### config.mk
export PLATFORM = asap7
export DESIGN_NAME = mem_stage_lsu_flat
export DESIGN_NICKNAME = d
export VERILOG_FILES = /design/src/rtl/mem_stage_lsu_if.sv /design/src/rtl/mem_stage_lsu.sv /design/src/flat_wrapper.sv
export SDC_FILE = /design/constraint.sdc
export NUM_CORES = 1
export LEC_CHECK = 0
export BUFFER_PORTS_ARGS = -buffer_cell BUFx2_ASAP7_75t_R
export CAP_MARGIN = 20
export CORE_MARGIN = 2
export CORE_UTILIZATION = 58
export CORNER = BC
export CTS_CLUSTER_SIZE = 28
export DETAILED_ROUTE_END_ITERATION = 10
export PLACE_DENSITY = 0.95
export SLEW_MARGIN = 30
export SYNTH_ARGS = -nofsm -noshare
export SYNTH_HDL_FRONTEND = slang
export SYNTH_SLANG_ARGS = --single-unit
export TNS_END_PERCENT = 100
### constraint.sdc
# times in ps, capacitances in fF
create_clock -name clk -period 740 [get_ports clk]
set_input_delay 148 -clock clk [delete_from_list [all_inputs] [get_ports clk]]
set_output_delay 148 -clock clk [all_outputs]
set_load 2 [all_outputs]
### src/rtl/mem_stage_lsu_if.sv
// Data-memory bus between the MEM-stage LSU and the memory.
// The LSU is the master; the memory answers with ack and read data.
interface mem_stage_lsu_if;
    logic        mem_req;
    logic        mem_we;
    logic [31:0] mem_addr;
    logic [31:0] mem_wdata;
    logic [3:0]  mem_be;
    logic        mem_ack;
    logic [31:0] mem_rdata;

    modport master (
        output mem_req, mem_we, mem_addr, mem_wdata, mem_be,
        input  mem_ack, mem_rdata
    );

    modport slave (
        input  mem_req, mem_we, mem_addr, mem_wdata, mem_be,
        output mem_ack, mem_rdata
    );
endinterface

### src/rtl/mem_stage_lsu.sv
// MEM-stage load/store unit: issues one bus access per EX/MEM
// instruction, aligns stores, extends loads, reports errors.
module mem_stage_lsu #(
    parameter int DATAWIDTH = 32,
    parameter int TIMEOUT   = 16
) (
    input  logic                 clk,
    input  logic                 rst,
    input  logic [DATAWIDTH-1:0] addr_in,
    input  logic [DATAWIDTH-1:0] wdata_in,
    input  logic                 MEMRw_in,
    input  logic [1:0]           WBsel_in,
    input  logic [2:0]           Rsel_in,
    input  logic [1:0]           Wsel_in,
    output logic                 stall,
    output logic [DATAWIDTH-1:0] rdata_out,
    output logic                 rdata_valid,
    output logic                 err,
    output logic [1:0]           err_code,
    mem_stage_lsu_if.master      bus
);

    typedef enum logic [1:0] {IDLE, BUSY, DONE} state_t;

    state_t      state_q;
    logic        req_q, we_q, load_q;
    logic [31:0] addr_q, wdata_q;
    logic [3:0]  be_q;
    logic [1:0]  off_q;
    logic [2:0]  rsel_q;
    logic [7:0]  cnt_q;
    logic [31:0] rdata_q;
    logic        rvalid_q, err_q;
    logic [1:0]  code_q;

    logic        is_store, is_load, is_acc;
    logic        illegal, misalign, legal;
    logic [1:0]  size, off;
    logic [3:0]  be_d;
    logic [31:0] wdata_d, shifted, ext_d;

    assign off      = addr_in[1:0];
    assign is_store = MEMRw_in;
    assign is_load  = (WBsel_in == 2'b01) & ~MEMRw_in;
    assign is_acc   = is_store | is_load;
    assign size     = is_store ? Wsel_in : Rsel_in[1:0];
    assign misalign = ((size == 2'b01) & addr_in[0])
                    | ((size == 2'b10) & (|addr_in[1:0]));
    assign legal    = is_acc & ~illegal & ~misalign;

    // Decode illegal size/type codes for the access kind present
    always_comb begin
        illegal = 1'b0;
        if (is_store) begin
            illegal = (Wsel_in == 2'b11);
        end else if (is_load) begin
            illegal = !(Rsel_in inside {3'b000, 3'b001, 3'b010,
                                        3'b100, 3'b101});
        end
    end

    // Replicate store data across lanes and place the byte enables
    always_comb begin
        be_d    = 4'b0000;
        wdata_d = 32'h0;
        unique case (Wsel_in)
            2'b00: begin
                be_d    = 4'b0001 << off;
                wdata_d = {4{wdata_in[7:0]}};
            end
            2'b01: begin
                be_d    = 4'b0011 << off;
                wdata_d = {2{wdata_in[15:0]}};
            end
            2'b10: begin
                be_d    = 4'b1111;
                wdata_d = wdata_in;
            end
            default: begin
                be_d    = 4'b0000;
                wdata_d = 32'h0;
            end
        endcase
    end

    // Pick the addressed lane of the returned word and extend it
    always_comb begin
        shifted = bus.mem_rdata >> {off_q, 3'b000};
        ext_d   = bus.mem_rdata;
        unique case (rsel_q)
            3'b000:  ext_d = {{24{shifted[7]}}, shifted[7:0]};
            3'b100:  ext_d = {24'h0, shifted[7:0]};
            3'b001:  ext_d = {{16{shifted[15]}}, shifted[15:0]};
            3'b101:  ext_d = {16'h0, shifted[15:0]};
            default: ext_d = bus.mem_rdata;
        endcase
    end

    // The pipeline holds while a legal access starts and while the bus is busy
    assign stall = (state_q == BUSY) | ((state_q == IDLE) & legal);

    // Request/response FSM with registered bus and result outputs
    always_ff @(posedge clk or posedge rst) begin
        if (rst) begin
            state_q  <= IDLE;
            req_q    <= 1'b0;
            we_q     <= 1'b0;
            addr_q   <= 32'h0;
            wdata_q  <= 32'h0;
            be_q     <= 4'b0000;
            off_q    <= 2'b00;
            rsel_q   <= 3'b000;
            load_q   <= 1'b0;
            cnt_q    <= 8'h0;
            rdata_q  <= 32'h0;
            rvalid_q <= 1'b0;
            err_q    <= 1'b0;
            code_q   <= 2'b00;
        end else begin
            rvalid_q <= 1'b0;
            err_q    <= 1'b0;
            unique case (state_q)
                IDLE: begin
                    if (legal) begin
                        state_q <= BUSY;
                        req_q   <= 1'b1;
                        we_q    <= is_store;
                        addr_q  <= {addr_in[31:2], 2'b00};
                        wdata_q <= is_store ? wdata_d : 32'h0;
                        be_q    <= is_store ? be_d : 4'b0000;
                        off_q   <= off;
                        rsel_q  <= Rsel_in;
                        load_q  <= ~is_store;
                        cnt_q   <= 8'h0;
                    end else if (is_acc) begin
                        err_q  <= 1'b1;
                        code_q <= illegal ? 2'b10 : 2'b01;
                    end
                end
                BUSY: begin
                    if (bus.mem_ack || cnt_q == 8'(TIMEOUT - 1)) begin
                        state_q  <= DONE;
                        req_q    <= 1'b0;
                        we_q     <= 1'b0;
                        addr_q   <= 32'h0;
                        wdata_q  <= 32'h0;
                        be_q     <= 4'b0000;
                        rvalid_q <= load_q;
                        if (bus.mem_ack) begin
                            if (load_q) rdata_q <= ext_d;
                        end else begin
                            if (load_q) rdata_q <= 32'h0;
                            err_q  <= 1'b1;
                            code_q <= 2'b11;
                        end
                    end else begin
                        cnt_q <= cnt_q + 8'h1;
                    end
                end
                DONE: state_q <= IDLE;
                default: state_q <= IDLE;
            endcase
        end
    end

    assign bus.mem_req   = req_q;
    assign bus.mem_we    = we_q;
    assign bus.mem_addr  = addr_q;
    assign bus.mem_wdata = wdata_q;
    assign bus.mem_be    = be_q;
    assign rdata_out     = rdata_q;
    assign rdata_valid   = rvalid_q;
    assign err           = err_q;
    assign err_code      = code_q;

endmodule

### src/flat_wrapper.sv
// flat-port wrapper written by rule: the top's interface ports become plain ports
module mem_stage_lsu_flat 
#(
    parameter int DATAWIDTH = 32,
    parameter int TIMEOUT   = 16
)
  (clk, rst, addr_in, wdata_in, MEMRw_in, WBsel_in, Rsel_in, Wsel_in, stall, rdata_out, rdata_valid, err, err_code, bus_mem_req, bus_mem_we, bus_mem_addr, bus_mem_wdata, bus_mem_be, bus_mem_ack, bus_mem_rdata);
  mem_stage_lsu_if bus_i ();
  input  logic clk;
  input  logic rst;
  input  logic [DATAWIDTH-1:0] addr_in;
  input  logic [DATAWIDTH-1:0] wdata_in;
  input  logic MEMRw_in;
  input  logic [1:0] WBsel_in;
  input  logic [2:0] Rsel_in;
  input  logic [1:0] Wsel_in;
  output logic stall;
  output logic [DATAWIDTH-1:0] rdata_out;
  output logic rdata_valid;
  output logic err;
  output logic [1:0] err_code;
  output wire logic [$bits(bus_i.mem_req)-1:0] bus_mem_req;
  output wire logic [$bits(bus_i.mem_we)-1:0] bus_mem_we;
  output wire logic [$bits(bus_i.mem_addr)-1:0] bus_mem_addr;
  output wire logic [$bits(bus_i.mem_wdata)-1:0] bus_mem_wdata;
  output wire logic [$bits(bus_i.mem_be)-1:0] bus_mem_be;
  input wire logic [$bits(bus_i.mem_ack)-1:0] bus_mem_ack;
  input wire logic [$bits(bus_i.mem_rdata)-1:0] bus_mem_rdata;
  assign bus_mem_req = bus_i.mem_req;
  assign bus_mem_we = bus_i.mem_we;
  assign bus_mem_addr = bus_i.mem_addr;
  assign bus_mem_wdata = bus_i.mem_wdata;
  assign bus_mem_be = bus_i.mem_be;
  assign bus_i.mem_ack = bus_mem_ack;
  assign bus_i.mem_rdata = bus_mem_rdata;
  mem_stage_lsu #(.DATAWIDTH(DATAWIDTH), .TIMEOUT(TIMEOUT)) u_core (.clk(clk), .rst(rst), .addr_in(addr_in), .wdata_in(wdata_in), .MEMRw_in(MEMRw_in), .WBsel_in(WBsel_in), .Rsel_in(Rsel_in), .Wsel_in(Wsel_in), .stall(stall), .rdata_out(rdata_out), .rdata_valid(rdata_valid), .err(err), .err_code(err_code), .bus(bus_i));
endmodule
# == Word-level counts from Yosys, hierarchy flattened ==
# Index checks and enable logic that the tools add are counted.
# totals
register_bits,122
elab_cells,109
# classes
n_addsub,1
n_eq_ne,21
shifts,3
n_mux,43
bitwise_logic,12
n_reduce_logical,15
# op_table
op,count
32-bit two-way mux,7
32-bit case mux with 2 select lines,2
32-bit case mux with 4 select lines,1
32-bit case mux with 3 select lines,1
32-bit by 5-bit right shift with 16-bit output,1
2-bit two-way mux,8
8-bit two-way mux,2
8-bit case mux with 2 select lines,1
3-bit == test (second input constant),4
4-bit two-way mux,3
4-bit case mux with 3 select lines,1
1-bit two-way mux,11
3-bit AND reduction,3
8-bit by 1-bit adder with 8-bit output (second input constant),1
2-bit by 1-bit == test with 1-bit output (second input constant),4
8-bit by 4-bit == test with 1-bit output (second input constant),1
2-bit != test (second input constant),4
2-bit case mux with 2 select lines,2
4-bit case mux with 2 select lines,1
1-bit AND,6
2-bit == test (second input constant),3
3-bit by 1-bit == test with 1-bit output (second input constant),2
3-bit logical NOT,2
1-bit case mux with 2 select lines,3
14 further kinds,21

# == Logic depth before layout (Yosys ltp) ==
# Gate-level depths: netlist of run 1.
# depth
ltp_word,10
ltp_mapped,9

# == Worst setup path before layout of run 1 ==
# OpenSTA, ideal clock, no wires.
# synth_timing
kind,in2out
startpoint,input port MEMRw_in
endpoint,output port stall
t_arrival_ps,266.4
t_required_ps,592.0
slack_ps,325.6
cell_stages,7
path_cell_list,BUFx6f > AND2x2 > AO21x2 > OR3x1 > NAND3x1 > NOR2x1 > OA21x2
# synth_between
elab_chain_len,9
elab_cells_between_ends,17
classes_between,eq/ne (2); mux (3); bitwise (12)
# synth_lines
item,line,rtl
from (decl),flat_wrapper.sv:13,input logic MEMRw_in;
1-bit inverter,mem_stage_lsu.sv:44,assign is_load = (WBsel_in == 2'b01) & ~MEMRw_in;
1-bit AND,mem_stage_lsu.sv:44,
1-bit two-way mux,mem_stage_lsu.sv:56,end else if (is_load) begin
1-bit two-way mux,mem_stage_lsu.sv:54,if (is_store) begin
1-bit inverter,mem_stage_lsu.sv:49,assign legal = is_acc & ~illegal & ~misalign;
1-bit AND,mem_stage_lsu.sv:49,
1-bit AND (*),mem_stage_lsu.sv:49,
1-bit AND (*),mem_stage_lsu.sv:100,assign stall = (state_q == BUSY) | ((state_q == IDLE) & legal);
1-bit bitwise OR (*),mem_stage_lsu.sv:100,
to (decl),flat_wrapper.sv:17,output logic stall;
# Every way passes the cells marked *; elsewhere a longest branch is shown, timed or not.

# == Worst setup path in the final report of run 1 ==
# Ends and elaborated chain as after synthesis.

==> results.tsv, run 1 <==
metric	value	unit
status	finished clean	
cp.required	592	ps
cp_max_fo	26	
die_w	17.01	µm
cpPeakStageDelay	34	ps
setup_ws	270.2	ps
worst_hold_path_type	reg2reg	
p_comb_frac	0.433	
endpoint	stall	
numCtsBuffers	17	
syn_to_final_growth	25.75	%
syn_inst	713	
die_area	289.4	µm²
fmax	2129	MHz
drtAntennaViolNets	0	
worstPathArrival	322	ps
critPathBufInv	3	
ir_worst_vdd	2677	µV
clkLatencyLatePin	61	ps
ios	214	
dpl.cell_count	1092	
power_frac_clock	0.230	
cpLargestDelayFamily	simple AND/OR/NAND/NOR gates	
cts-root-buf	BUFx4	
portBuffers	211	
switching_share	0.3555	
fin_tns_setup	0	ps
post_drt_wl_per_cell	2.186	µm
drive_gt1_frac	0.3569	
synth_cell_types	34	
drt_iter0_drc	326	
power.total	1.238	mW
drv_slew	0	
diodes	0	
viasPerCell	6.981	
fin_util	0.7511	
ys_ff_latch	120	
gp_congestion	0.5989	
rows	47	
cts_tree	built	
post-route-period-util	0.6349	
nFillCells	771	
cts_htree_levels	4	
first_global_vias	7044	
clkTransAtPathRegs	10	ps
fin_crit	469.8	ps
p_seq_frac	0.337	
worst_setup_path_end_kind	output pin	
critPathKind	in2out	
cts_buffer_depth	2	
yosysTopAreaCell	DFFASRHQNx1	
avgSynthCellArea	0.1378	µm²
worstMarginPinSlew	192.4	ps
grt_overflow	0	
finalNetCount	1126	
ys_seq_area_frac	0.4631	
p_leak	57.87	nW
reg2regPathDepth	6	
setup-violations-final	0	
cap_viol_max_count	0	
track_usage	0.1013	
internal_power	0.7977	mW
relSlewSlack	0.3987	
fin_worst_skew	3.523	ps
dp_hpwl	1905	µm
num_vias	7854	
yosys_warnings	1	
grt_pass1_wl	3729	µm
hold_viol_final	0	
hold_buffers	0	
synth_area_leaders	DFFASRHQNx1 (46%), AO22x1 (6.1%), INVx1 (5.7%), AO21x1 (5.6%), OA21x2 (4.6%)	
switchingPower	0.4401	mW
grt_setup_unrepaired	no	
rrSetupSlack	437	ps
worst_path_max_delay_cell	AND5x1	
layout.cells.non_filler	1125	
r2r_start	u_core.cnt_q[0]	
start_util	0.5973	
timing.rr.end	u_core.bus.mem_addr[11]	
cts_resized	0	
cp_cell_sequence	BUFx2, INVx1, AND5x1, NOR2x1, NAND3x1, NOR2x1, OA21x2, BUFx2	
cts_setup_buffers	0	
grt_max_degree	66	
first_pass_iters	4	
crit_start	MEMRw_in	
startpoint_type	input port	
route.detailed.drc	0	
clock-sinks	120	
netlist.area_leader.share	0.4631	
die-height	17.01	µm
pwr_density_cell	10020	nW/µm²
syn_area	98.23	µm²
wl	2459	µm
core	164.5	µm²
place_ws	269.6	ps
cp.depth	8	
[kinds of logic (layout without fill, tap and decap cells)]
family / Yosys count / count (layout) / synth area share
flip-flops: 120 / 120 / 0.4631
buffers and inverters: 180 / 378 / 0.1049
XOR/XNOR: 1 / 1 / 0.001633
other: 2 / 122 / 0.0008906
AO/OA/AOI/OAI: 245 / 245 / 0.2777
AND/OR/NAND/NOR: 165 / 165 / 0.1517
[synth_stat cells (all sizes together)]
cell type    n
DFFASRHQN  120
AOI21        3
TIEHI        1
AO21        82
AO221       24
OR3          8
OA211        7
NAND2       17
NOR3         3
AOI22        2
OA21        44
INV        129
AND3        44
AO22        46
AO32         1
OAI21       35
TIELO        1
NOR2        42
BUF         51
NAND3        1
AND5         1
AND2        42
OR2          2
XOR2         1
OR4          2
AND4         3
OAI22        1
[layout make-up]
cell class	count	area (µm²)	area share
sequential	120	45.49	0.3683
multi-input combinational	411	42.35	0.3429
timing repair buffer	218	16.64	0.1347
inverter	129	5.672	0.04592
tie	122	5.336	0.04320
clock buffer	26	4.913	0.03978
tap	94	2.741	0.02219
clock inverter	5	0.3791	0.003069
[state kept, by name, summed over array words and instances (netlist names), 3 cells and up]
register              flops
u_core.bus.mem_be         4
u_core.cnt_q              8
u_core.bus.mem_wdata     32
u_core.rdata_out         32
u_core.bus.mem_addr      30
u_core.rsel_q             3
[cell usage in the layout, fill, tap and decap left out, types with 2 or more instances in the layout]
cell type / instances
BUFx6f: 3
BUFx16f: 2
OR4x1: 2
AO21x2: 19
NAND2x1: 16
NOR2x1: 42
TIEHIx1: 120
OAI21x1: 35
INVx3: 5
AND4x1: 3
BUFx12: 3
AOI22x1: 2
AOI21x1: 3
DFFASRHQNx1: 120
OR2x2: 2
AND2x2: 42
AND3x1: 43
BUFx2: 213
OA21x2: 44
BUFx3: 2
NOR3x1: 3
OR3x1: 7
BUFx8: 4
OA211x2: 7
BUFx10: 16
INVx1: 128
AO22x1: 46
AO221x1: 24
AO21x1: 63
TIELOx1: 2
[power by group through the flow]
stage	logic, mW	clock network (mW)	registers [mW]
after floorplan	0.413	0	0.405
after global placement	0.525	0	0.419
after detailed placement	0.533	0	0.421
after CTS	0.535	0.287	0.417
after global routing	0.561	0.294	0.423
final	0.536	0.285	0.417
[through the flow]
stage               cell area (µm²)  hold slack [ps]
floorplan                     103.5            37.08
global placement              117.3            38.87
detailed placement            117.9            39.01
CTS                           123.2            39.73
global route                  123.5            40.70
finish                        123.5            39.77
[per-layer routing]
metal,GRT usage,vias to the layer above,part of all wire,wire length [µm]
M7,0,-,0,0
M6,0,0,0,0
M5,0.04741,0,0.077,190
M4,0.04417,165,0.14,356
M3,0.1900,717,0.45,1113
M2,0.2188,4095,0.32,799
M1,-,2877,-,-
[worst min-delay path by stage]
stage	start	end	slack, ps	depth (start not counted)
floorplan	u_core.bus.mem_req	u_core.bus.mem_req	37	1
global placement	u_core.bus.mem_req	u_core.bus.mem_req	39	1
detailed placement	u_core.bus.mem_req	u_core.bus.mem_req	39	1
CTS	u_core.bus.mem_req	u_core.bus.mem_req	40	1
global route	u_core.bus.mem_req	u_core.bus.mem_req	41	1
finish	u_core.bus.mem_req	u_core.bus.mem_req	40	1
(Power assumes the default switching activity.)
==> inputs of run 2 (changes only) <==
--- a/config.mk
+++ b/config.mk
@@ -8,11 +8,11 @@
 export BUFFER_PORTS_ARGS = -buffer_cell BUFx2_ASAP7_75t_R
 export CAP_MARGIN = 20
 export CORE_MARGIN = 2
-export CORE_UTILIZATION = 58
+export CORE_UTILIZATION = 54
 export CORNER = BC
 export CTS_CLUSTER_SIZE = 28
 export DETAILED_ROUTE_END_ITERATION = 10
-export PLACE_DENSITY = 0.95
+export PLACE_DENSITY = 0.89
 export SLEW_MARGIN = 30
 export SYNTH_ARGS = -nofsm -noshare
 export SYNTH_HDL_FRONTEND = slang
==> constraint.sdc (replaced) <==
# times in ps, capacitances in fF
create_clock -name clk -period 479 [get_ports clk]
set_input_delay 95.8 -clock clk [delete_from_list [all_inputs] [get_ports clk]]
set_output_delay 95.8 -clock clk [all_outputs]
set_load 2 [all_outputs]
==> run 2 against run 1 <==
  * Hold slack lost 6.0 ps
  * Utilization shrank 5.0 points
  * Sequential power grew 54%
  * First-iteration DRC count shrank 17%
  * Critical path depth is the same
  * Clock skew shrank 0.35 ps
  * Clock power grew 67%
  * Final cell count grew 0.53%
  * Highest routed layer unchanged
  * Critical path type unchanged
==> results.tsv, run 2 (synthesis gave the netlist of run 1 again) <==
metric	value	unit	change
drt_iter0_drc	270		-17%
fin_crit	367.7	ps	
worst_hold_path_type	in2async		
fmax	2720	MHz	
cp.required	383	ps	-209 ps
dp_hpwl	1920	µm	+0.77%
ir_worst_vdd	4627	µV	+73%
cts_tree	built		
p_seq_frac	0.332		-0.005
m2Wirelength	852	µm	+6.6%
nFillCells	920		+19%
route.detailed.drc	0		unchanged
cts-root-buf	BUFx4		
worst_setup_path_end_kind	output pin		
num_vias	7939		+1.1%
m3WireLength	1093	µm	-1.8%
clkLatencyLatePin	61	ps	about the same
cap_viol_max_count	0		unchanged
cts_htree_levels	4		unchanged
p_comb_frac	0.423		-0.010
core	177.2	µm²	+7.7%
place_area	118.4	µm²	+0.37%
viasPerCell	7.019		+0.55%
switchingPower	0.6788	mW	+54%
post_drt_wl_per_cell	2.208	µm	+1.0%
die_w	17.49	µm	+2.8%
drv_slew	0		unchanged
power.total	1.940	mW	+57%
cp_max_fo	26		unchanged
regArea	45.49	µm²	unchanged
p_leak	58.05	nW	+0.30%
cts_buffer_depth	2		unchanged
fin_worst_skew	3.177	ps	-0.3465 ps
relSlewSlack	0.4977		+0.09900
fin_util	0.7008		-0.05027
die_area	305.8	µm²	+5.6%
wl	2497	µm	+1.5%
hold_viol_final	0		unchanged
numCtsBuffers	17		unchanged
switching_share	0.3499		-0.005615
drtAntennaViolNets	0		unchanged
first_pass_iters	4		unchanged
status	finished clean		
grt_pass1_wl	3764	µm	+0.94%
grt_overflow	0		unchanged
layout_commonest_cell	BUFx2		
setup-violations-final	0		unchanged
hold_buffers	0		unchanged
internal_power	1.261	mW	+58%
die-height	17.49	µm	+2.8%
startpoint_type	input port		
mostFrequentLayoutCells	BUFx2 (213), INVx1 (128), DFFASRHQNx1 (120), TIEHIx1 (120), AO21x1 (63)		
cts_resized	0		unchanged
worstMarginPinSlew	160.7	ps	-31.68 ps
critPathKind	in2out		
clock-sinks	120		unchanged
wl_m4	350	µm	-1.7%
cts_setup_buffers	0		unchanged
final_area	124.2	µm²	+0.52%
pwr_density_cell	15620	nW/µm²	+56%
fin_tns_setup	0	ps	unchanged
post-route-period-util	0.7675		
clkTransAtPathRegs	12	ps	about the same
first_global_vias	7079		+0.50%
rows	49		+4.3%
portBuffers	211		unchanged
power_frac_clock	0.246		+0.016
diodes	0		unchanged
grt_max_degree	45		-32%
place_ws	114.4	ps	-155.2 ps
finalNetCount	1127		+0.089%
gp_congestion	0.5773		-3.6%
multi_input_area	42.35	µm²	unchanged
ios	214		unchanged
drive_gt1_frac	0.3582		+0.001245
syn_to_final_growth	26.41	%	
grt_setup_unrepaired	no		
track_usage	0.09692		-0.004417
start_util	0.5544		-0.04286
setup_ws	111.3	ps	-158.9 ps
worstPathArrival	272	ps	-50 ps
## run 2: critical path, cell delays in order
cell	delay [ps]
BUFx2	33
AND2x2	27
AO21x2	23
OR3x1	26
NAND3x1	18
NOR2x1	10
OA21x2	18
BUFx2	15
## run 2: layer usage
layer | GRT usage | up-vias | share of wire
M1 | - | 2880 | -
M2 | 0.2145 | 4187 | 0.34
M3 | 0.1726 | 710 | 0.44
M4 | 0.04576 | 162 | 0.14
M5 | 0.04817 | 0 | 0.080
M6 | 0 | 0 | 0
M7 | 0 | - | 0
## run 2: power groups by stage
stage / Combinational, mW / Clock (mW) / Sequential [mW]
6_report: 0.820 / 0.476 / 0.643
5_1_grt: 0.859 / 0.494 / 0.651
4_1_cts: 0.824 / 0.479 / 0.643
3_5_place_dp: 0.822 / 0 / 0.649
3_3_place_gp: 0.807 / 0 / 0.647
2_1_floorplan: 0.638 / 0 / 0.625
## run 2: cell type report
type / instances / share of cell area
Inverter: 129 / 0.04568
Tie cell: 122 / 0.04298
Clock inverter: 3 / 0.001879
Multi-Input combinational cell: 411 / 0.3411
Clock buffer: 29 / 0.04474
Timing Repair Buffer: 219 / 0.1342
Tap cell: 98 / 0.02302
Sequential cell: 120 / 0.3664
## run 2: path summary, 6_finish.rpt
| path | slack, ps | startpoint | end | cells after the start |
|---|---|---|---|---|
| worst max-delay path | 111 | MEMRw_in | stall | 8 |
| worst min-delay path | 34 | rst | u_core.rdata_out[18] | 2 |
| worst max register to register | 155 | u_core.cnt_q[0] | u_core.rdata_out[28] | 5 |
| worst min register to register | 39 | u_core.bus.mem_req | u_core.bus.mem_req | 1 |
| max in group asynchronous | 362 | rst | u_core.bus.mem_be[0] | 4 |
| min in group clk | 39 | u_core.bus.mem_req | u_core.bus.mem_req | 1 |
## run 2: per-stage QoR
stage	instances	hold WS [ps]
finish	1131	33.76
CTS	1131	32.68
global placement	1097	38.86
detailed placement	1099	38.86
global route	1131	29.91
floorplan	833	37.08
==> inputs of run 3 (changes only) <==
--- a/config.mk
+++ b/config.mk
@@ -8,11 +8,11 @@
 export BUFFER_PORTS_ARGS = -buffer_cell BUFx2_ASAP7_75t_R
 export CAP_MARGIN = 20
 export CORE_MARGIN = 2
-export CORE_UTILIZATION = 54
+export CORE_UTILIZATION = 49
 export CORNER = BC
 export CTS_CLUSTER_SIZE = 28
 export DETAILED_ROUTE_END_ITERATION = 10
-export PLACE_DENSITY = 0.89
+export PLACE_DENSITY = 0.86
 export SLEW_MARGIN = 30
 export SYNTH_ARGS = -nofsm -noshare
 export SYNTH_HDL_FRONTEND = slang
==> constraint.sdc (replaced) <==
# times in ps, capacitances in fF
create_clock -name clk -period 320 [get_ports clk]
set_input_delay 64 -clock clk [delete_from_list [all_inputs] [get_ports clk]]
set_output_delay 64 -clock clk [all_outputs]
set_load 2 [all_outputs]
==> run 3 against run 2 <==
  * Utilization decreased by 6.5 points
  * Cell area decreased by 0.56%
  * Hold slack got worse by 21 ps
  * Die area increased by 7.8%
  * Clock-buffer cell count decreased by 7
  * Non-clock buffer count increased by 2
  * Worst setup slack got worse by 69 ps
  * Clock power increased by 34%
  * Combinational power increased by 50%
  * First-iteration DRC count decreased by 7.4%
  * Highest routed layer unchanged
==> results.tsv, run 3 (synthesis gave the netlist of run 1 again) <==
metric	value	unit	change
mostFrequentLayoutCells	BUFx2 (212), INVx1 (128), DFFASRHQNx1 (120), TIEHIx1 (120), AO21x1 (63)		
drtAntennaViolNets	0		unchanged
track_usage	0.08980		-0.007128
pwr_density_cell	23000	nW/µm²	+47%
route.detailed.drc	0		unchanged
die_area	329.7	µm²	+7.8%
layout.cells.non_filler	1136		+0.44%
finalNetCount	1129		+0.18%
numCtsBuffers	17		unchanged
grt_pass1_wl	3769	µm	+0.13%
place_ws	44.23	ps	-70.13 ps
relSlewSlack	0.3589		-0.1387
power.total	2.840	mW	+46%
viasPerCell	6.916		-1.5%
worst_setup_path_end_kind	output pin		
status	finished clean		
worst_hold_path_type	in2async		
drv_slew	0		unchanged
setup-violations-final	0		unchanged
die-height	18.16	µm	+3.8%
grt_setup_unrepaired	no		
syn_to_final_growth	25.69	%	
die_w	18.16	µm	+3.8%
portBuffers	211		unchanged
fmax	3607	MHz	
worstMarginPinSlew	205.1	ps	+44.39 ps
cts_resized	0		unchanged
num_vias	7857		-1.0%
cp.required	256	ps	-127 ps
post-route-period-util	0.8664		
dpl.cell_count	1105		+0.55%
cap_viol_max_count	0		unchanged
dp_hpwl	1908	µm	-0.63%
cts-root-buf	BUFx4		
clkLatencyLatePin	61	ps	about the same
rrSetupSlack	45	ps	-110 ps
first_global_vias	7001		-1.1%
grt_max_degree	75		+67%
startpoint_type	input port		
diodes	0		unchanged
m3WireLength	1094	µm	about the same
critPathKind	in2out		
cts_tree	built		
drive_gt1_frac	0.3588		+0.0006207
clock-sinks	120		unchanged
rows	51		+4.1%
fin_crit	277.3	ps	
first_pass_iters	4		unchanged
post_drt_wl_per_cell	2.209	µm	about the same
wl_m4	376	µm	+7.4%
wl	2509	µm	+0.48%
fin_worst_skew	3.813	ps	+0.6362 ps
setup_ws	42.74	ps	-68.61 ps
cts_htree_levels	4		unchanged
cts_setup_buffers	0		unchanged
worstPathArrival	213	ps	-59 ps
clkTransAtPathRegs	13	ps	about the same
m2Wirelength	857	µm	+0.59%
drt_iter0_drc	250		-7.4%
cp_max_fo	8		-69%
grt_overflow	0		unchanged
ios	214		unchanged
hold_ws	13.09	ps	-20.67 ps
gp_congestion	0.5963		+3.3%
p_leak	57.22	nW	-1.4%
start_util	0.5061		-0.04827
layout_commonest_cell	BUFx2		
core	194.1	µm²	+9.5%
cts_buffer_depth	2		unchanged
ir_worst_vdd	5971	µV	+29%
hold_buffers	0		unchanged
fin_tns_setup	0	ps	unchanged
hold_viol_final	0		unchanged
## run 3: cell count changes in the layout (fill, tap and decap cells not counted)
cell,delta
BUFx2,-1
INVx4,+3
BUFx6f,+3
BUFx3,+1
BUFx12,-2
INVx5,+2
BUFx16f,-2
BUFx8,-4
INVx3,+1
## run 3: path summary, 6_finish.rpt
check	from	to	cells past startpoint
max	MEMRw_in	stall	8
min	rst	u_core.rdata_out[17]	3
max reg2reg	u_core.cnt_q[0]	u_core.bus.mem_addr[21]	6
min reg2reg	u_core.bus.mem_req	u_core.bus.mem_req	1
max in group asynchronous	rst	u_core.bus.mem_wdata[0]	3
min in group clk	addr_in[14]	u_core.bus.mem_addr[14]	2
## run 3: where the power goes
group	internal, mW	leakage, nW	switching (mW)
combinational	0.616	39.2	0.618
sequential	0.799	13.3	0.167
clock	0.391	4.66	0.249
## run 3: metal layers
metal | share of wire | track usage
M3 | 0.44 | 0.1607
M4 | 0.15 | 0.04108
M7 | 0 | 0
M2 | 0.34 | 0.2027
M6 | 0 | 0
M5 | 0.072 | 0.04067
## run 3: per-stage QoR
stage                       util  instance area [µm²]
final                     0.6362                123.5
after global routing      0.6362                123.5
after CTS                 0.6362                123.5
after detailed placement  0.6099                118.4
after global placement    0.6099                118.4
after floorplan                -                103.5
## run 3: layout make-up
class / instances / area (µm²)
clock buffer: 22 / 4.316
clock inverter: 9 / 0.7727
fill: 999 / 70.61
inverter: 129 / 5.672
multi-input combinational: 411 / 42.35
sequential: 120 / 45.49
tap: 102 / 2.974
tie: 122 / 5.336
timing repair buffer: 221 / 16.55
## run 3: critical path: stages
cell and delay (ps):
BUFx2 19, INVx1 12, AND5x1 32, NOR2x1 17
NAND3x1 24, NOR2x1 10, OA21x2 18, BUFx2 15
